Note: the PDK is modified. The flow below ran on ASAP7 with modified .lib files, in which the cells' delays, pin capacitances and power were randomly rescaled. The results are therefore not those of the original ASAP7. The other PDK files (.lef, .gds, wire RC) are unchanged.

$ cat config.mk
export PLATFORM = asap7
export DESIGN_NAME = com_fifo_loader
export DESIGN_NICKNAME = d
export VERILOG_FILES = /design/src/rtl/com_fifo_loader.sv
export SDC_FILE = /design/constraint.sdc
export NUM_CORES = 1
export LEC_CHECK = 0
export BUFFER_PORTS_ARGS = -buffer_cell BUFx2_ASAP7_75t_R
export CORE_AREA = 2 2 19.9 20.1
export CORNER = WC
export CTS_CLUSTER_DIAMETER = 8
export DETAILED_ROUTE_END_ITERATION = 10
export DIE_AREA = 0 0 21.9 22.1
export GPL_ROUTABILITY_DRIVEN = 0
export GPL_TIMING_DRIVEN = 0
export PLACE_DENSITY = 0.51
export SYNTH_ARGS = -nofsm -noshare
export SYNTH_HDL_FRONTEND = slang
export SYNTH_SLANG_ARGS = --single-unit
export WC_NLDM_LIB_FILES = /design/modified/asap7sc7p5t_AO_RVT_SS_nldm_211120.lib /design/modified/asap7sc7p5t_INVBUF_RVT_SS_nldm_220122.lib /design/modified/asap7sc7p5t_OA_RVT_SS_nldm_211120.lib /design/modified/asap7sc7p5t_SIMPLE_RVT_SS_nldm_211120.lib /design/modified/asap7sc7p5t_SEQ_RVT_SS_nldm_220123.lib
$ cat constraint.sdc
# times in ps, capacitances in fF
create_clock -name wclk -period 620 [get_ports wclk]
set_input_delay 124 -clock wclk [delete_from_list [all_inputs] [get_ports wclk]]
set_output_delay 124 -clock wclk [all_outputs]
set_load 5 [all_outputs]
$ cat src/rtl/com_fifo_loader.sv
// rtl/com_fifo_loader.sv - write-side command loader with 2-entry skid buffer and iteration control
module com_fifo_loader #(
  parameter int ITER_CNT_W   = 16,
  parameter int FLUSH_CYCLES = 2,
  parameter int DATA_W       = 32
) (
  input  logic                  wclk,
  input  logic                  reset,
  input  logic                  in_valid,
  output logic                  in_ready,
  input  logic [DATA_W-1:0]     in_data,
  input  logic                  in_last,
  input  logic                  iter_restart,
  input  logic                  wfull,
  output logic                  winc,
  output logic [DATA_W-1:0]     wdata,
  output logic                  replay_iter_flag,
  output logic [ITER_CNT_W-1:0] iter_cnt,
  output logic                  iter_done,
  output logic                  busy
);

  localparam int FC_W = (FLUSH_CYCLES > 1) ? $clog2(FLUSH_CYCLES) : 1;
  localparam logic [ITER_CNT_W-1:0] CNT_MAX = {ITER_CNT_W{1'b1}};

  typedef enum logic [0:0] {RUN, FLUSH} state_t;

  state_t            state;
  logic [FC_W-1:0]   flush_cnt;
  logic [1:0]        occ;
  logic [DATA_W-1:0] e0_data, e1_data;
  logic              e0_last, e1_last;
  logic              iter_wrap;
  logic              accept;

  // Restart pre-empts both sides of the buffer in the cycle it is seen.
  assign in_ready = reset && (state == RUN) && (occ != 2'd2) && !iter_restart;
  assign accept   = in_valid && in_ready;
  assign winc     = (state == RUN) && (occ != 2'd0) && !wfull && !iter_restart;
  assign wdata    = (occ != 2'd0) ? e0_data : '0;
  assign busy     = (state == FLUSH) || (occ != 2'd0);

  always_ff @(posedge wclk or negedge reset) begin
    if (!reset) begin
      state            <= RUN;
      flush_cnt        <= '0;
      occ              <= 2'd0;
      e0_data          <= '0;
      e1_data          <= '0;
      e0_last          <= 1'b0;
      e1_last          <= 1'b0;
      iter_cnt         <= '0;
      iter_wrap        <= 1'b0;
      iter_done        <= 1'b0;
      replay_iter_flag <= 1'b0;
    end else begin
      iter_done        <= 1'b0;
      replay_iter_flag <= 1'b0;
      if (iter_restart) begin
        state            <= FLUSH;
        flush_cnt        <= FC_W'(FLUSH_CYCLES - 1);
        occ              <= 2'd0;
        iter_cnt         <= '0;
        iter_wrap        <= 1'b0;
        replay_iter_flag <= 1'b1;
      end else begin
        case (state)
          FLUSH: begin
            if (flush_cnt == '0) state <= RUN;
            else                 flush_cnt <= flush_cnt - 1'b1;
          end
          default: begin
            if (winc) begin
              iter_done <= e0_last;
              iter_wrap <= e0_last;
              // First push after a completed iteration starts a fresh count.
              if (iter_wrap)               iter_cnt <= ITER_CNT_W'(1);
              else if (iter_cnt != CNT_MAX) iter_cnt <= iter_cnt + 1'b1;
            end
            case ({accept, winc})
              2'b10: begin
                if (occ == 2'd0) begin
                  e0_data <= in_data;
                  e0_last <= in_last;
                end else begin
                  e1_data <= in_data;
                  e1_last <= in_last;
                end
                occ <= occ + 2'd1;
              end
              2'b01: begin
                e0_data <= e1_data;
                e0_last <= e1_last;
                occ     <= occ - 2'd1;
              end
              2'b11: begin
                if (occ == 2'd1) begin
                  e0_data <= in_data;
                  e0_last <= in_last;
                end else begin
                  e0_data <= e1_data;
                  e0_last <= e1_last;
                  e1_data <= in_data;
                  e1_last <= in_last;
                end
              end
              default: ;
            endcase
          end
        endcase
      end
    end
  end

endmodule

$ cat asap7_excerpts/config.mk
# Excerpt of asap7/config.mk
# A value set with ?= is a default, which the design's own settings replace.
export DONT_USE_CELLS          = *x1p*_ASAP7* *xp*_ASAP7*
export DONT_USE_CELLS          += SDF* ICG*
export IO_PLACER_H             ?= M4
export IO_PLACER_V             ?= M5
export MIN_ROUTING_LAYER       ?= M2
export MIN_CLK_ROUTING_LAYER   ?= M4
export MAX_ROUTING_LAYER       ?= M7
$ cat asap7_excerpts/tech.lef
# Excerpt of asap7/lef/asap7_tech_1x_201209.lef
LAYER M2
  TYPE ROUTING ;
  DIRECTION HORIZONTAL ;
  WIDTH 0.018 ;
  PITCH 0.045 0.036 ;
END M2
LAYER M3
  TYPE ROUTING ;
  DIRECTION VERTICAL ;
  PITCH 0.036 ;
  WIDTH 0.018 ;
END M3
LAYER M4
  TYPE ROUTING ;
  DIRECTION HORIZONTAL ;
  PITCH 0.048 ;
  WIDTH 0.024 ;
END M4
LAYER M5
  TYPE ROUTING ;
  DIRECTION VERTICAL ;
  PITCH 0.048 ;
  WIDTH 0.024 ;
END M5
LAYER M6
  TYPE ROUTING ;
  DIRECTION HORIZONTAL ;
  PITCH 0.064 ;
  WIDTH 0.032 ;
END M6
LAYER M7
  TYPE ROUTING ;
  DIRECTION VERTICAL ;
  PITCH 0.064 ;
  WIDTH 0.032 ;
  TYPE ROUTING ;
  DIRECTION VERTICAL ;
END M7
# Excerpt of asap7/lef/asap7sc7p5t_28_R_1x_220121a.lef
SITE asap7sc7p5t
  CLASS CORE ;
  SIZE 0.054 BY 0.270 ;
END asap7sc7p5t
$ cat asap7_excerpts/setRC.tcl
# Excerpt of asap7/setRC.tcl
# Resistance in kohm and capacitance in fF, per um of wire. Final timing uses extracted values instead.
set_layer_rc -layer M2 -resistance 4.62311E-02 -capacitance 1.84542E-01
set_layer_rc -layer M3 -resistance 3.63251E-02 -capacitance 1.53955E-01
set_layer_rc -layer M4 -resistance 2.03083E-02 -capacitance 1.89434E-01
set_layer_rc -layer M5 -resistance 1.93005E-02 -capacitance 1.71593E-01
set_layer_rc -layer M6 -resistance 1.18619E-02 -capacitance 1.76146E-01
set_layer_rc -layer M7 -resistance 1.25311E-02 -capacitance 1.47030E-01
set_wire_rc -signal -resistance 3.23151E-02 -capacitance 1.73323E-01
set_wire_rc -clock -resistance 5.13971E-02 -capacitance 1.44549E-01
$ cat asap7_excerpts/modified/cells.lib
/* Modified .lib (not the original ASAP7 values) */
/* An excerpt, not the whole library; the values are the modified ones that the flow read. Cells:
   for some kinds of gate, the type with the most total area after synthesis (run 1). It also covers
   part of the worst setup path after synthesis (run 1). Some of that path's arcs have their delay
   table, with only the index points near the path's slews and loads. Of an arc's conditions, only
   those that set its delay on the path are kept. The other tables are samples, cut to their first
   index points. All files have the units and conditions of the first. Other cells, attributes and
   tables are omitted. */
/* /design/modified/asap7sc7p5t_AO_RVT_SS_nldm_211120.lib (modified) */
library (asap7sc7p5t_AO_RVT_SS_nldm_211120) {
  delay_model : table_lookup;
  capacitive_load_unit (1,ff);
  leakage_power_unit : "1pW";
  time_unit : "1ps";
  voltage_unit : "1V";
  input_threshold_pct_fall : 50;
  input_threshold_pct_rise : 50;
  nom_voltage : 0.63;
  output_threshold_pct_fall : 50;
  output_threshold_pct_rise : 50;
  slew_lower_threshold_pct_fall : 10;
  slew_lower_threshold_pct_rise : 10;
  slew_upper_threshold_pct_fall : 90;
  slew_upper_threshold_pct_rise : 90;
  lu_table_template (delay_template_7x7_x1) {
    variable_1 : input_net_transition;
    variable_2 : total_output_net_capacitance;
  }
  cell (AO21x1_ASAP7_75t_R) {
    area : 0.08748;
    pin (Y) {
      direction : output;
      function : "(A1 * A2) + (B)";
      timing () {
        related_pin : "A1";
        timing_sense : positive_unate;
        timing_type : combinational;
        cell_fall (delay_template_7x7_x1) {
          index_1 ("10, 20, 40, 80");
          index_2 ("0.72, 1.44");
          values ( \
            "41.294, 47.506", \
            "45.155, 51.2928", \
            "53.1187, 59.295", \
            "64.9116, 71.3673" \
          );
        }
      }
    }
    pin (A1) {
      direction : input;
      capacitance : 0.514506;
      rise_capacitance : 0.514506;
      fall_capacitance : 0.50706;
    }
    pin (A2) {
      direction : input;
      capacitance : 0.528252;
      rise_capacitance : 0.528014;
      fall_capacitance : 0.528252;
    }
    pin (B) {
      direction : input;
      capacitance : 0.529141;
      rise_capacitance : 0.525341;
      fall_capacitance : 0.529141;
    }
  }
  cell (AOI21x1_ASAP7_75t_R) {
    area : 0.11664;
    leakage_power () {
      value : 1627.89;
    }
    pin (Y) {
      direction : output;
      function : "(!A1 * !B) + (!A2 * !B)";
    }
    pin (A1) {
      direction : input;
      capacitance : 1.02945;
      rise_capacitance : 1.02081;
      fall_capacitance : 1.02945;
    }
    pin (A2) {
      direction : input;
      capacitance : 0.885352;
      rise_capacitance : 0.885352;
      fall_capacitance : 0.883103;
    }
    pin (B) {
      direction : input;
      capacitance : 1.06635;
      rise_capacitance : 1.06635;
      fall_capacitance : 1.06424;
    }
  }
}
/* /design/modified/asap7sc7p5t_INVBUF_RVT_SS_nldm_220122.lib (modified) */
library (asap7sc7p5t_INVBUF_RVT_SS_nldm_211120) {
  lu_table_template (delay_template_7x7_x1) {
    variable_1 : input_net_transition;
    variable_2 : total_output_net_capacitance;
  }
  power_lut_template (power_template_7x7_x1) {
    variable_1 : input_transition_time;
    variable_2 : total_output_net_capacitance;
  }
  cell (BUFx2_ASAP7_75t_R) {
    area : 0.0729;
    leakage_power () {
      value : 1659.59;
    }
    pin (Y) {
      direction : output;
      function : "A";
      internal_power () {
        related_pin : "A";
        rise_power (power_template_7x7_x1) {
          index_1 ("5, 10, 20");
          index_2 ("1.44, 2.88, 5.76");
          values ( \
            "0.0999618, 0.104515, 0.108078", \
            "0.0985799, 0.10298, 0.106581", \
            "0.0955395, 0.0992683, 0.10307" \
          );
        }
      }
    }
    pin (A) {
      direction : input;
      capacitance : 0.511565;
      rise_capacitance : 0.511565;
      fall_capacitance : 0.511439;
    }
  }
  cell (BUFx3_ASAP7_75t_R) {
    area : 0.08748;
    pin (Y) {
      direction : output;
      function : "A";
      timing () {
        related_pin : "A";
        timing_sense : positive_unate;
        timing_type : combinational;
        cell_fall (delay_template_7x7_x1) {
          index_1 ("20, 40");
          index_2 ("2.88, 5.76, 11.52");
          values ( \
            "35.4849, 41.4782, 52.079", \
            "42.8275, 48.8434, 59.4398" \
          );
        }
      }
    }
    pin (A) {
      direction : input;
      capacitance : 0.593584;
      rise_capacitance : 0.593533;
      fall_capacitance : 0.593584;
    }
  }
  cell (INVx1_ASAP7_75t_R) {
    area : 0.04374;
    leakage_power () {
      value : 968.806;
    }
    pin (Y) {
      direction : output;
      function : "!A";
      timing () {
        related_pin : "A";
        timing_sense : negative_unate;
        timing_type : combinational;
        cell_rise (delay_template_7x7_x1) {
          index_1 ("5, 10, 20");
          index_2 ("0.72, 1.44");
          values ( \
            "11.3271, 16.6706", \
            "13.3443, 18.7246", \
            "17.3394, 22.8328" \
          );
        }
      }
    }
    pin (A) {
      direction : input;
      capacitance : 0.434075;
      rise_capacitance : 0.434075;
      fall_capacitance : 0.433584;
    }
  }
}
/* /design/modified/asap7sc7p5t_OA_RVT_SS_nldm_211120.lib (modified) */
library (asap7sc7p5t_OA_RVT_SS_nldm_211120) {
  lu_table_template (delay_template_7x7_x1) {
    variable_1 : input_net_transition;
    variable_2 : total_output_net_capacitance;
  }
  power_lut_template (power_template_7x7_x1) {
    variable_1 : input_transition_time;
    variable_2 : total_output_net_capacitance;
  }
  cell (OA21x2_ASAP7_75t_R) {
    area : 0.10206;
    leakage_power () {
      value : 3219.43;
    }
    pin (Y) {
      direction : output;
      function : "(A1 * B) + (A2 * B)";
      timing () {
        related_pin : "A1";
        timing_sense : positive_unate;
        timing_type : combinational;
        cell_fall (delay_template_7x7_x1) {
          index_1 ("20, 40");
          index_2 ("1.44, 2.88");
          values ( \
            "39.8877, 45.1951", \
            "44.634, 49.9064" \
          );
        }
      }
      internal_power () {
        related_pin : "B";
        when : "(!A1 * A2)";
        rise_power (power_template_7x7_x1) {
          index_1 ("5, 10");
          index_2 ("1.44, 2.88");
          values ( \
            "0.17895, 0.186811", \
            "0.176446, 0.184031" \
          );
        }
      }
    }
    pin (A1) {
      direction : input;
      capacitance : 0.379624;
      rise_capacitance : 0.376165;
      fall_capacitance : 0.379624;
    }
    pin (A2) {
      direction : input;
      capacitance : 0.401764;
      rise_capacitance : 0.401764;
      fall_capacitance : 0.401187;
    }
    pin (B) {
      direction : input;
      capacitance : 0.39339;
      rise_capacitance : 0.39339;
      fall_capacitance : 0.388905;
    }
  }
  cell (OAI21x1_ASAP7_75t_R) {
    area : 0.11664;
    pin (Y) {
      direction : output;
      function : "(!A1 * !A2) + (!B)";
      timing () {
        related_pin : "B";
        timing_sense : negative_unate;
        timing_type : combinational;
        when : "(!A1 * A2)";
        cell_rise (delay_template_7x7_x1) {
          index_1 ("20, 40");
          index_2 ("0.72, 1.44");
          values ( \
            "13.127, 16.0985", \
            "17.3281, 21.4782" \
          );
        }
      }
    }
    pin (A1) {
      direction : input;
      capacitance : 0.760898;
      rise_capacitance : 0.760898;
      fall_capacitance : 0.753675;
    }
    pin (A2) {
      direction : input;
      capacitance : 0.647032;
      rise_capacitance : 0.647032;
      fall_capacitance : 0.645649;
    }
    pin (B) {
      direction : input;
      capacitance : 0.863994;
      rise_capacitance : 0.863314;
      fall_capacitance : 0.863994;
    }
  }
}
/* /design/modified/asap7sc7p5t_SIMPLE_RVT_SS_nldm_211120.lib (modified) */
library (asap7sc7p5t_SIMPLE_RVT_SS_nldm_211120) {
  lu_table_template (delay_template_7x7_x1) {
    variable_1 : input_net_transition;
    variable_2 : total_output_net_capacitance;
  }
  cell (AND2x2_ASAP7_75t_R) {
    area : 0.08748;
    leakage_power () {
      value : 3342.52;
    }
    pin (Y) {
      direction : output;
      function : "(A * B)";
      timing () {
        related_pin : "A";
        timing_sense : positive_unate;
        timing_type : combinational;
        cell_rise (delay_template_7x7_x1) {
          index_1 ("5, 10");
          index_2 ("1.44, 2.88");
          values ( \
            "23.5152, 28.2303", \
            "24.7002, 29.413" \
          );
        }
      }
    }
    pin (A) {
      direction : input;
      capacitance : 0.456446;
      rise_capacitance : 0.456446;
      fall_capacitance : 0.445897;
    }
    pin (B) {
      direction : input;
      capacitance : 0.500196;
      rise_capacitance : 0.499686;
      fall_capacitance : 0.500196;
    }
  }
  cell (NAND2x1_ASAP7_75t_R) {
    area : 0.08748;
    leakage_power () {
      value : 1376.87;
    }
    pin (Y) {
      direction : output;
      function : "(!A) + (!B)";
      timing () {
        related_pin : "A";
        timing_sense : negative_unate;
        timing_type : combinational;
        cell_rise (delay_template_7x7_x1) {
          index_1 ("5, 10");
          index_2 ("0.72, 1.44");
          values ( \
            "13.2847, 17.497", \
            "14.7439, 18.9924" \
          );
        }
      }
    }
    pin (A) {
      direction : input;
      capacitance : 0.897152;
      rise_capacitance : 0.897152;
      fall_capacitance : 0.865647;
    }
    pin (B) {
      direction : input;
      capacitance : 0.896711;
      rise_capacitance : 0.896621;
      fall_capacitance : 0.896711;
    }
  }
  cell (NOR2x1_ASAP7_75t_R) {
    area : 0.08748;
    leakage_power () {
      value : 1203.75;
    }
    pin (Y) {
      direction : output;
      function : "(!A * !B)";
      timing () {
        related_pin : "A";
        timing_sense : negative_unate;
        timing_type : combinational;
        cell_rise (delay_template_7x7_x1) {
          index_1 ("5, 10");
          index_2 ("0.72, 1.44");
          values ( \
            "11.4347, 15.2477", \
            "12.773, 16.6143" \
          );
        }
      }
    }
    pin (A) {
      direction : input;
      capacitance : 0.864989;
      rise_capacitance : 0.840045;
      fall_capacitance : 0.864989;
    }
    pin (B) {
      direction : input;
      capacitance : 0.879202;
      rise_capacitance : 0.879202;
      fall_capacitance : 0.877617;
    }
  }
  cell (OR3x1_ASAP7_75t_R) {
    area : 0.08748;
    leakage_power () {
      value : 1033.5;
    }
    pin (Y) {
      direction : output;
      function : "(A) + (B) + (C)";
    }
    pin (A) {
      direction : input;
      capacitance : 0.494261;
      rise_capacitance : 0.494261;
      fall_capacitance : 0.493595;
    }
    pin (B) {
      direction : input;
      capacitance : 0.459813;
      rise_capacitance : 0.453878;
      fall_capacitance : 0.459813;
    }
    pin (C) {
      direction : input;
      capacitance : 0.460282;
      rise_capacitance : 0.452241;
      fall_capacitance : 0.460282;
    }
  }
  cell (OR4x1_ASAP7_75t_R) {
    area : 0.10206;
    pin (Y) {
      direction : output;
      function : "(A) + (B) + (C) + (D)";
      timing () {
        related_pin : "A";
        timing_sense : positive_unate;
        timing_type : combinational;
        cell_fall (delay_template_7x7_x1) {
          index_1 ("80, 160");
          index_2 ("1.44, 2.88");
          values ( \
            "100.247, 114.184", \
            "119.625, 134.007" \
          );
        }
      }
      timing () {
        related_pin : "C";
        timing_sense : positive_unate;
        timing_type : combinational;
        cell_fall (delay_template_7x7_x1) {
          index_1 ("20, 40, 80");
          index_2 ("0.72, 1.44, 2.88");
          values ( \
            "79.8328, 88.4103, 102.144", \
            "84.5346, 93.1053, 106.856", \
            "93.2472, 101.959, 115.788" \
          );
        }
      }
    }
    pin (A) {
      direction : input;
      capacitance : 0.498589;
      rise_capacitance : 0.498589;
      fall_capacitance : 0.496053;
    }
    pin (B) {
      direction : input;
      capacitance : 0.458892;
      rise_capacitance : 0.453133;
      fall_capacitance : 0.458892;
    }
    pin (C) {
      direction : input;
      capacitance : 0.455268;
      rise_capacitance : 0.448152;
      fall_capacitance : 0.455268;
    }
    pin (D) {
      direction : input;
      capacitance : 0.472451;
      rise_capacitance : 0.463762;
      fall_capacitance : 0.472451;
    }
  }
  cell (TIEHIx1_ASAP7_75t_R) {
    area : 0.04374;
    leakage_power () {
      value : 1.34294;
    }
    pin (H) {
      direction : output;
      function : "1";
    }
  }
  cell (XNOR2x2_ASAP7_75t_R) {
    area : 0.16038;
    leakage_power () {
      value : 5739.93;
    }
    pin (Y) {
      direction : output;
      function : "(A * B) + (!A * !B)";
      timing () {
        related_pin : "A";
        timing_sense : positive_unate;
        timing_type : combinational;
        when : "B";
        cell_rise (delay_template_7x7_x1) {
          index_1 ("5, 10, 20");
          index_2 ("1.44, 2.88");
          values ( \
            "30.9369, 36.6463", \
            "32.2208, 37.9322", \
            "34.7512, 40.4522" \
          );
        }
      }
    }
    pin (A) {
      direction : input;
      capacitance : 0.649578;
      rise_capacitance : 0.648991;
      fall_capacitance : 0.649578;
    }
    pin (B) {
      direction : input;
      capacitance : 0.61833;
      rise_capacitance : 0.61833;
      fall_capacitance : 0.557027;
    }
  }
}
/* /design/modified/asap7sc7p5t_SEQ_RVT_SS_nldm_220123.lib (modified) */
library (asap7sc7p5t_SEQ_RVT_SS_nldm_220123) {
  lu_table_template (delay_template_7x7) {
    variable_1 : input_net_transition;
    variable_2 : total_output_net_capacitance;
  }
  power_lut_template (passive_power_template_7x1) {
    variable_1 : input_transition_time;
  }
  cell (DFFASRHQNx1_ASAP7_75t_R) {
    area : 0.37908;
    leakage_power () {
      value : 5045.53;
    }
    pin (QN) {
      direction : output;
      function : "IQN";
      timing () {
        related_pin : "CLK";
        timing_sense : non_unate;
        timing_type : rising_edge;
        cell_fall (delay_template_7x7) {
          index_1 ("5, 10");
          index_2 ("0.72, 1.44, 2.88");
          values ( \
            "114.894, 128.269, 148.568", \
            "117.514, 130.919, 151.222" \
          );
        }
      }
    }
    pin (CLK) {
      direction : input;
      capacitance : 0.390584;
      rise_capacitance : 0.390584;
      fall_capacitance : 0.390056;
      internal_power () {
        when : "(!D * !RESETN * !SETN * !QN)";
        rise_power (passive_power_template_7x1) {
          index_1 ("5, 10");
          values ( \
            "0.220759, 0.219124" \
          );
        }
      }
    }
    pin (D) {
      direction : input;
      capacitance : 0.47503;
      rise_capacitance : 0.47503;
      fall_capacitance : 0.469524;
    }
    pin (RESETN) {
      direction : input;
      capacitance : 0.633622;
      rise_capacitance : 0.633622;
      fall_capacitance : 0.630959;
    }
    pin (SETN) {
      direction : input;
      capacitance : 0.923769;
      rise_capacitance : 0.923769;
      fall_capacitance : 0.92331;
    }
    ff (IQN,IQNN) {
      clear : "!SETN";
      clocked_on : "CLK";
      next_state : "!D";
      preset : "!RESETN";
    }
  }
}
Results with the modified .lib:
## Word level (Yosys, flattened, before mapping)

Cells that the tools add are included.

| storage, ports and cells | value |
|---|---|
| bits in registers | 89 |
| input bits | 38 |
| output and inout bits | 53 |
| logic and storage cells | 84 |

| cells by class | value |
|---|---|
| add/sub/neg operators | 4 |
| equality and inequality tests | 10 |
| mux-type cells | 34 |
| bitwise logic cells | 2 |
| reductions and logical operators | 23 |

Operators by type and width:

| kind | count |
|---|---|
| $mux W32 | 5 |
| $pmux W32 S3 | 1 |
| $mux W16 | 5 |
| $pmux W32 S2 | 1 |
| $mux W1 | 17 |
| $add A16 B1 Y16 const B | 1 |
| $ne A16 B16 Y1 const B | 1 |
| $ne A2 B2 Y1 const B | 5 |
| $reduce_bool A3 Y1 | 3 |
| $reduce_bool A2 Y1 | 4 |
| $logic_and A1 B1 Y1 | 7 |
| $reduce_and A5 Y1 | 1 |
| $eq A2 B1 Y1 const B | 2 |
| $eq A2 B2 Y1 const B | 2 |
| $mux W2 | 2 |
| $pmux W2 S2 | 1 |
| $reduce_and A2 Y1 | 2 |
| $reduce_and A4 Y1 | 1 |
| $pmux W1 S3 | 1 |
| $reduce_and A3 Y1 | 1 |
| $add A2 B1 Y2 const B | 1 |
| $logic_not A1 Y1 | 2 |
| $logic_not A2 Y1 | 1 |
| $not A1 Y1 | 2 |
| 4 further kinds | 4 |

## Depth between registers and ports, before layout

Gate-level depths: netlist (run 1).

| logic depth | value |
|---|---|
| word-level depth | 9 |
| depth in mapped cells | 9 |
| mapped depth without buffers | 5 |

## Worst setup path after synthesis (run 1)

OpenSTA, ideal clock, no wires.

| timing path | value |
|---|---|
| path kind | register -> register |
| start point | register iter_cnt[0] |
| end point | register iter_cnt[5] |
| setup time | 53.4 ps |
| data arrival time | 541.6 ps |
| data required time | 566.6 ps |
| path slack | 25.1 ps |
| stages on the path, launching flop included | 8 |
| period minus slack after synthesis | 594.9 ps |
| cells stage by stage | DFFASRHQNx1 OR4x1 OR4x1 BUFx3 OA21x2 BUFx3 AO21x1 OAI21x1 |

| between the ends | value |
|---|---|
| longest elaborated chain between the ends | 6 |
| elaborated cells on any way between the ends | 9 |

Ends and longest elaborated chain:

| item | RTL line | text |
|---|---|---|
| start: declaration | 18 | `output logic [ITER_CNT_W-1:0] iter_cnt,` |
| start signal: assignment | 78 | `else if (iter_cnt != CNT_MAX) iter_cnt <= iter_cnt + 1'b1;` |
| $add A16 B1 Y16 | 78 |  |
| $mux W16 | 78 |  |
| $mux W16 | 77 | `if (iter_wrap) iter_cnt <= ITER_CNT_W'(1);` |
| $mux W16 | 73 | `if (winc) begin` |
| $mux W16 | 67 | `case (state)` |
| $mux W16 | 59 | `if (iter_restart) begin` |

Parallel ways exist; a longest one is shown, timed or not. The select of a mux whose other input is x is not followed.
A chain may end at the register's enable or synchronous reset.

## Worst setup path in the final report (run 1)

| timing path | value |
|---|---|
| start point | register iter_cnt[3] |
| end point | register iter_cnt[14] |

Same word-level chain as after synthesis.

## Cells and area after synthesis (run 1), for the excerpt's cell types

Cells by type:

| cell | count | area (sq um) |
|---|---|---|
| DFFASRHQNx1 | 89 | 33.738 |
| BUFx2 | 65 | 4.738 |
| OA21x2 | 41 | 4.184 |
| AOI21x1 | 34 | 3.966 |
| NAND2x1 | 43 | 3.762 |
| NOR2x1 | 40 | 3.499 |
| OR3x1 | 38 | 3.324 |
| INVx1 | 60 | 2.624 |
| OAI21x1 | 12 | 1.400 |
| AO21x1 | 13 | 1.137 |
| OR4x1 | 7 | 0.714 |
| AND2x2 | 7 | 0.612 |
| XNOR2x2 | 3 | 0.481 |
| BUFx3 | 3 | 0.262 |
| TIEHIx1 | 1 | 0.044 |
| other types (14) | 63 | 7.698 |
| total | 519 | 72.186 |

## Cell delays on the worst setup path before layout (run 1)

OpenSTA, ideal clock, no wires.

| launch | value |
|---|---|
| path kind | register -> register |
| clock arrival at the launching flip-flop | 0.0 ps |

Arc by arc:

| cell | arc | edges | input slew (ps) | fanout | load capacitance (fF) | arc delay (ps) | arrival at the output (ps) |
|---|---|---|---|---|---|---|---|
| DFFASRHQNx1 | CLK->QN | rise->fall | 0.0 | 5 | 2.78 | 144.6 | 144.6 |
| OR4x1 | A->Y | fall->fall | 84.5 | 6 | 2.67 | 113.3 | 257.8 |
| OR4x1 | C->Y | fall->fall | 58.9 | 1 | 0.59 | 87.1 | 345.0 |
| BUFx3 | A->Y | fall->fall | 30.1 | 7 | 4.54 | 42.7 | 387.6 |
| OA21x2 | A1->Y | fall->fall | 24.1 | 3 | 2.59 | 45.1 | 432.7 |
| BUFx3 | A->Y | fall->fall | 24.0 | 10 | 6.85 | 44.9 | 477.7 |
| AO21x1 | A1->Y | fall->fall | 31.8 | 1 | 0.86 | 51.1 | 528.7 |
| OAI21x1 | B->Y | fall->rise | 23.8 | 1 | 0.48 | 12.8 | 541.6 |

| end of the path | value |
|---|---|
| data arrival time | 541.6 ps |
| data required time | 566.6 ps |
| path slack | 25.1 ps |

Results with the modified .lib:
==> results of run 1 <==
==> kinds of logic after synthesis <==
| family | count (synthesis) | synth area share [%] |
|---|---|---|
| flip-flops | 89 | 46.74 |
| XOR/XNOR | 3 | 0.6665 |
| AND/OR/NAND/NOR | 153 | 19.15 |
| AO/OA/AOI/OAI | 143 | 22.54 |
| buffers and inverters | 130 | 10.85 |
| other | 1 | 0.06059 |
==> synthesized netlist by cell type (5+ instances only) <==
| library cell | number | area [um^2] |
|---|---|---|
| NAND2x1 | 43 | 3.762 |
| BUFx2 | 65 | 4.739 |
| OR4x1 | 7 | 0.7144 |
| AOI21x1 | 34 | 3.966 |
| AO21x1 | 13 | 1.137 |
| OA211x2 | 34 | 3.966 |
| NOR2x1 | 40 | 3.499 |
| OR2x2 | 5 | 0.4374 |
| OR3x1 | 38 | 3.324 |
| OA21x2 | 41 | 4.184 |
| INVx1 | 60 | 2.624 |
| OAI21x1 | 12 | 1.400 |
| AND2x2 | 7 | 0.6124 |
| DFFASRHQNx1 | 89 | 33.74 |
| AND4x1 | 6 | 0.6124 |
==> cell usage in the layout, fill, tap and decap left out, drive strengths merged, types with 2 or more instances in the layout <==
cell and count:
XNOR2 3, AO211 2, AO21 13, NOR2 40, OR5 4, OA21 41
AND4 6, INV 63, OR3 38, NAND2 43, AND2 7, DFFASRHQN 89
BUF 191, OR2 5, AOI21 34, OR4 7, OAI21 12, TIEHI 89
AND5 2, OA211 34, CKINVDC 3, OAI22 3
==> power breakdown <==
part / switching (uW) / internal, uW
sequential: 14.4 / 141
clock: 47.4 / 26.5
combinational: 25.1 / 27.0
==> stage by stage <==
| stage | power [uW] | utilization (%) |
|---|---|---|
| floorplan | 198.9 | - |
| global placement | 211.6 | 27.22 |
| detailed placement | 212.2 | 27.43 |
| CTS | 286.9 | 28.57 |
| global route | 294.7 | 28.82 |
| finish | 282.6 | 28.82 |
==> state kept, by name (all words and copies together) (netlist names) <==
name              flops
flush_cnt             1
occ                   2
replay_iter_flag      1
iter_wrap             1
state                 1
e1_data              32
e0_data              32
iter_cnt             16
e0_last               1
iter_done             1
e1_last               1
==> metal layers <==
metal | wire length, um | share of wire, %
M4 | 158 | 8.4
M2 | 749 | 40
M3 | 873 | 47
M5 | 97 | 5.2
M6 | 0 | 0
M7 | 0 | 0
==> worst max-delay path by stage <==
stage / start / end / slack [ps] / depth (start not counted)
2_1_floorplan: iter_cnt[0]$_DFFE_PN0P_ / iter_cnt[5]$_DFFE_PN0P_ / 25 / 7
3_3_place_gp: reset / e1_data[25]$_DFFE_PN0P_ / -223 / 8
3_5_place_dp: occ[1]$_DFFE_PN0P_ / e0_data[13]$_DFFE_PN0P_ / -25 / 6
4_1_cts: occ[1]$_DFFE_PN0P_ / wdata[22] / 1 / 5
5_1_grt: occ[1]$_DFFE_PN0P_ / wdata[30] / -2 / 5
6_report: iter_cnt[3]$_DFFE_PN0P_ / iter_cnt[14]$_DFFE_PN0P_ / 20 / 4
==> critical path, stage by stage (launching register included) <==
cell and delay, ps:
DFFASRHQNx1 155, OR4x1 118, OR5x1 143, OR4x1 100
AOI22x1 35
==> layout make-up <==
type	count	area, um^2
Inverter	61	2.726
Buffer	69	5.453
Sequential cell	89	33.74
Timing Repair Buffer	111	8.719
Tap cell	132	3.849
Clock inverter	5	1.225
Fill cell	1563	226.0
Tie cell	89	3.893
Multi-Input combinational cell	299	30.63
Clock buffer	11	1.298
==> what timing repair did <==
item	CTS	global route
pin swaps	2	3
setup endpoints to repair	102	57
setup buffers	9	8
endpoints found under the hold margin	11	0
gates resized for setup	13	10
hold buffers	2	0
==> impl_metrics.toml, run 1 <==
[power]
powerDensity_nw_per_um2 = 3087
peakVddDrop_mv = 0.6170
p_leak_uw = 1.153

[global_routing]
grt_max_degree = 39
grt_use_total_pct = 4.699
use_m3_pct = 9.182
grt_pass1_wl_mm = 2.816
grt_overflow = 0
use_m2_pct = 9.810
grt_util_m4_pct = 2.256
grt_pass1_vias = 4901
grt-busiest-layer = "M2"

[drt]
dr.pass1.iters = 4
routedWlPerCell_um = 2.167
vias = 5253
drc_errors = 0
routed_wl_mm = 1.877
first_iter_violations = 103
ant_nets = 0
vias_per_cell = 6.066

[clock_network]
cts_tree = "built"
cts_buffers = 9
cts_root_buf = "BUFx4"
clock_sinks = 89
cts_buffer_depth = 2
path_clk_slew_ps = 47
cts.htree.levels = 3
clk_latency_ps = 104

[timing]
hold_slack_ps = 25.43
tightestPinTransition_ps = 124.7
rsz0062_at_grt = "yes"
max_slew_margin_pct = 61.03
maxSlewViolCount = 0
setup_violations = 0
fin_ws_ps = 19.61
timing.final.crit_share_pct = 96.84
hold_viol = 0
setup_tns_ps = 0
skew_ps = 8.065
fin_crit_ps = 600.4
fmax_ghz = 1.666

[yosys]
syn-mean-instance-area_um2 = 0.1391
ys_ff_latch = 89
ys_seq_area_share_pct = 46.74
synth-main-ff-cell = "DFFASRHQNx1"
synthDistinctLibCells = 29
syn_area_um2 = 72.19
synth_warnings = 1
async_flop_share_pct = 100.0
syn_inst = 519

[final_layout]
nNetsFinal = 767
design_area_um2 = 91.53
areaGrowthSynthToFinish_pct = 26.80
drive_gt1_share_pct = 39.92
antennaDiodeCount = 0
stdcell_count = 866

[place]
dp.cells = 831
hpwl_mm = 1.374
place_area_um2 = 87.12
port_buffers = 90
dp_slack_ps = -24.80

[die]
die_y_um = 22.10
core_um2 = 317.6
die_w_um = 21.90
placementRows = 66
dieArea_um2 = 484.0
io_pins = 91
start_util_pct = 22.73

[worst_setup_path]
r2r-end = "iter_cnt[14]$_DFFE_PN0P_"
critPathKind = "reg2reg"
startpoint_type = "flop"
reg2reg_depth = 4
cp-end-kind = "flop"
crit_required_ps = 675
rrSetupSlack_ps = 20
cp_max_fo = 6
cp_data_arrival_time_ps = 656
r2r-start = "iter_cnt[3]$_DFFE_PN0P_"

[run]
cap_violations = 0

[hold_path]
min_path_type = "in2async"

[run_status]
status = "complete, no violations"
(Power assumes the default switching activity.)
==> run 2, diff against run 1 <==
--- a/config.mk
+++ b/config.mk
@@ -6,14 +6,14 @@
 export NUM_CORES = 1
 export LEC_CHECK = 0
 export BUFFER_PORTS_ARGS = -buffer_cell BUFx2_ASAP7_75t_R
-export CORE_AREA = 2 2 19.9 20.1
+export CORE_AREA = 2 2 13.3 13.5
 export CORNER = WC
 export CTS_CLUSTER_DIAMETER = 8
 export DETAILED_ROUTE_END_ITERATION = 10
-export DIE_AREA = 0 0 21.9 22.1
+export DIE_AREA = 0 0 15.3 15.5
 export GPL_ROUTABILITY_DRIVEN = 0
 export GPL_TIMING_DRIVEN = 0
-export PLACE_DENSITY = 0.51
+export PLACE_DENSITY = 0.92
 export SYNTH_ARGS = -nofsm -noshare
 export SYNTH_HDL_FRONTEND = slang
 export SYNTH_SLANG_ARGS = --single-unit
Results with the modified .lib:
==> run 2 against run 1 <==
Net effect: combinational power barely moved; clock power fell by 6.1%; global-route usage rose by 3.3 points; via count rose by 3.5%; sequential power barely moved; power fell by 1.3%; critical path type is now reg2out.
==> impl_metrics.toml, run 2 (same netlist as run 1, synthesis figures left out) <==
[run_status]
status = "complete, no violations"

[final_layout]
areaGrowthSynthToFinish_pct = 22.60
nFillCells = 599
reg_top3 = "e0_data: 32 flops, e1_data: 32 flops, iter_cnt: 16 flops"
antennaDiodeCount = 0
layout_common_cells = "BUFx2, DFFASRHQNx1, TIEHIx1, INVx1, NAND2x1"
drive_gt1_share_pct = 39.06
layout.area.seq_um2 = 33.74
nNetsFinal = 760
final_common_cell = "BUFx2"
multiInputGateArea_um2 = 30.63

[drt]
first_iter_violations = 148
dr.pass1.iters = 4
routed_wl_mm = 1.565
ant_nets = 0
vias_per_cell = 6.705
vias = 5438
routedWlPerCell_um = 1.930
wl_m2_um = 530
wl_m4_um = 197
drc_errors = 0
m3_length_um = 769

[die]
core_um2 = 127.4
io_pins = 91
die_y_um = 15.50
placementRows = 42
die_w_um = 15.30
start_util_pct = 56.67
dieArea_um2 = 237.2

[timing]
maxSlewViolCount = 0
timing.final.crit_share_pct = 97.64
max_slew_margin_pct = 56.69
fin_crit_ps = 605.3
fmax_ghz = 1.652
hold_viol = 0
tightestPinTransition_ps = 138.6
setup_violations = 0
skew_ps = 6.827
hold_slack_ps = 12.80
rsz0062_at_grt = "no"

[worst_setup_path]
critPathKind = "reg2out"
reg2reg_depth = 8
crit_required_ps = 496
r2r-start = "occ[1]$_DFFE_PN0P_"
startpoint_type = "flop"
cp-end-kind = "output port"
cp_data_arrival_time_ps = 481
cp_max_fo = 4
startpoint = "occ[1]$_DFFE_PN0P_"

[clock_network]
cts_buffers = 9
path_clk_slew_ps = 38
cts_buffer_depth = 2
clock_sinks = 89
cts_tree = "built"
cts_root_buf = "BUFx4"
ctsHoldBuffers = 0
clk_latency_ps = 100
cts.htree.levels = 3

[global_routing]
grt_overflow = 0
grt_use_total_pct = 7.962
grt_pass1_wl_mm = 2.457
grt_pass1_vias = 5048
grt_max_degree = 36

[power]
p_clk_share_pct = 24.9
p_leak_uw = 1.126
powerDensity_nw_per_um2 = 3151
power_uw = 278.9
p_sw_uw = 82.43
p_int_uw = 195.3
p_seq_share_pct = 56.1
switching_share_pct = 29.56
peakVddDrop_mv = 2.697
p_comb_share_pct = 19.0

[hold_path]
min_from = "iter_restart"
min_path_type = "in2reg"
hold_depth = 1

[place]
port_buffers = 90
hpwl_mm = 1.195

[run]
cap_violations = 0
==> run 2: changes by cell type in the layout (fill, tap and decap cells not counted), sizes merged <==
cell	previous run	this run
BUF	191	185
CKINVDC	3	0
INV	63	65
==> run 2: final timing paths <==
kind | to | slack [ps]
max in group asynchronous | e1_data[7]$_DFFE_PN0P_ | 474
min in group asynchronous | e0_data[24]$_DFFE_PN0P_ | 17
max | winc | 15
min reg2reg | state$_DFF_PN0_ | 111
max reg2reg | e1_data[16]$_DFFE_PN0P_ | 15
min | replay_iter_flag$_DFF_PN0_ | 13
==> run 2: worst max-delay path, stage by stage (launching register included) <==
cell	delay, ps
DFFASRHQNx1	155
AND2x4	43
OR4x1	89
BUFx3	40
INVx1	15
BUFx3	38
==> run 2: what timing repair did <==
action | 4_1_cts | 5_1_grt
pin swaps | 1 | 1
setup endpoints to repair | 11 | 37
resized for setup | 3 | 4
setup buffers | 8 | 4
==> run 2: routing by layer <==
metal | vias up | global-route usage [%]
M1 | 2016 | -
M2 | 2924 | 17.54
M3 | 424 | 15.95
M4 | 72 | 2.519
M5 | 2 | 2.940
M6 | 0 | 0
M7 | - | 0
==> run 2: cell type report <==
cell class              count  share of cell area (%)
plain buffers              69                   5.881
tie cells                  89                   4.399
clock inverters             4                  0.3954
inverters                  61                   3.048
clock buffers              12                   1.664
flip-flops and latches     89                   38.12
multi-input cells         299                   34.61
repair buffers            104                   9.110
well taps                  84                   2.768
==> run 2: per-stage QoR <==
stage / cell area [um^2] / worst slack (ps) / instances / setup TNS [ps] / utilization, %
2_1_floorplan: 76.03 / 25.07 / 607 / 0 / -
3_3_place_gp: 85.05 / -171.9 / 781 / -10038 / 66.77
3_5_place_dp: 85.66 / -9.001 / 783 / -13.30 / 67.25
4_1_cts: 88.15 / 5.675 / 807 / 0 / 69.21
5_1_grt: 88.50 / 1.318 / 811 / 0 / 69.48
6_report: 88.50 / 14.65 / 811 / 0 / 69.48
==> run 2: power by group through the flow <==
stage	logic [uW]	clock network [uW]	registers (uW)
global placement	49.9	0	160
finish	53.0	69.4	156
global route	56.2	74.1	158
detailed placement	51.9	0	160
CTS	52.8	70.1	156
floorplan	40.6	0	158
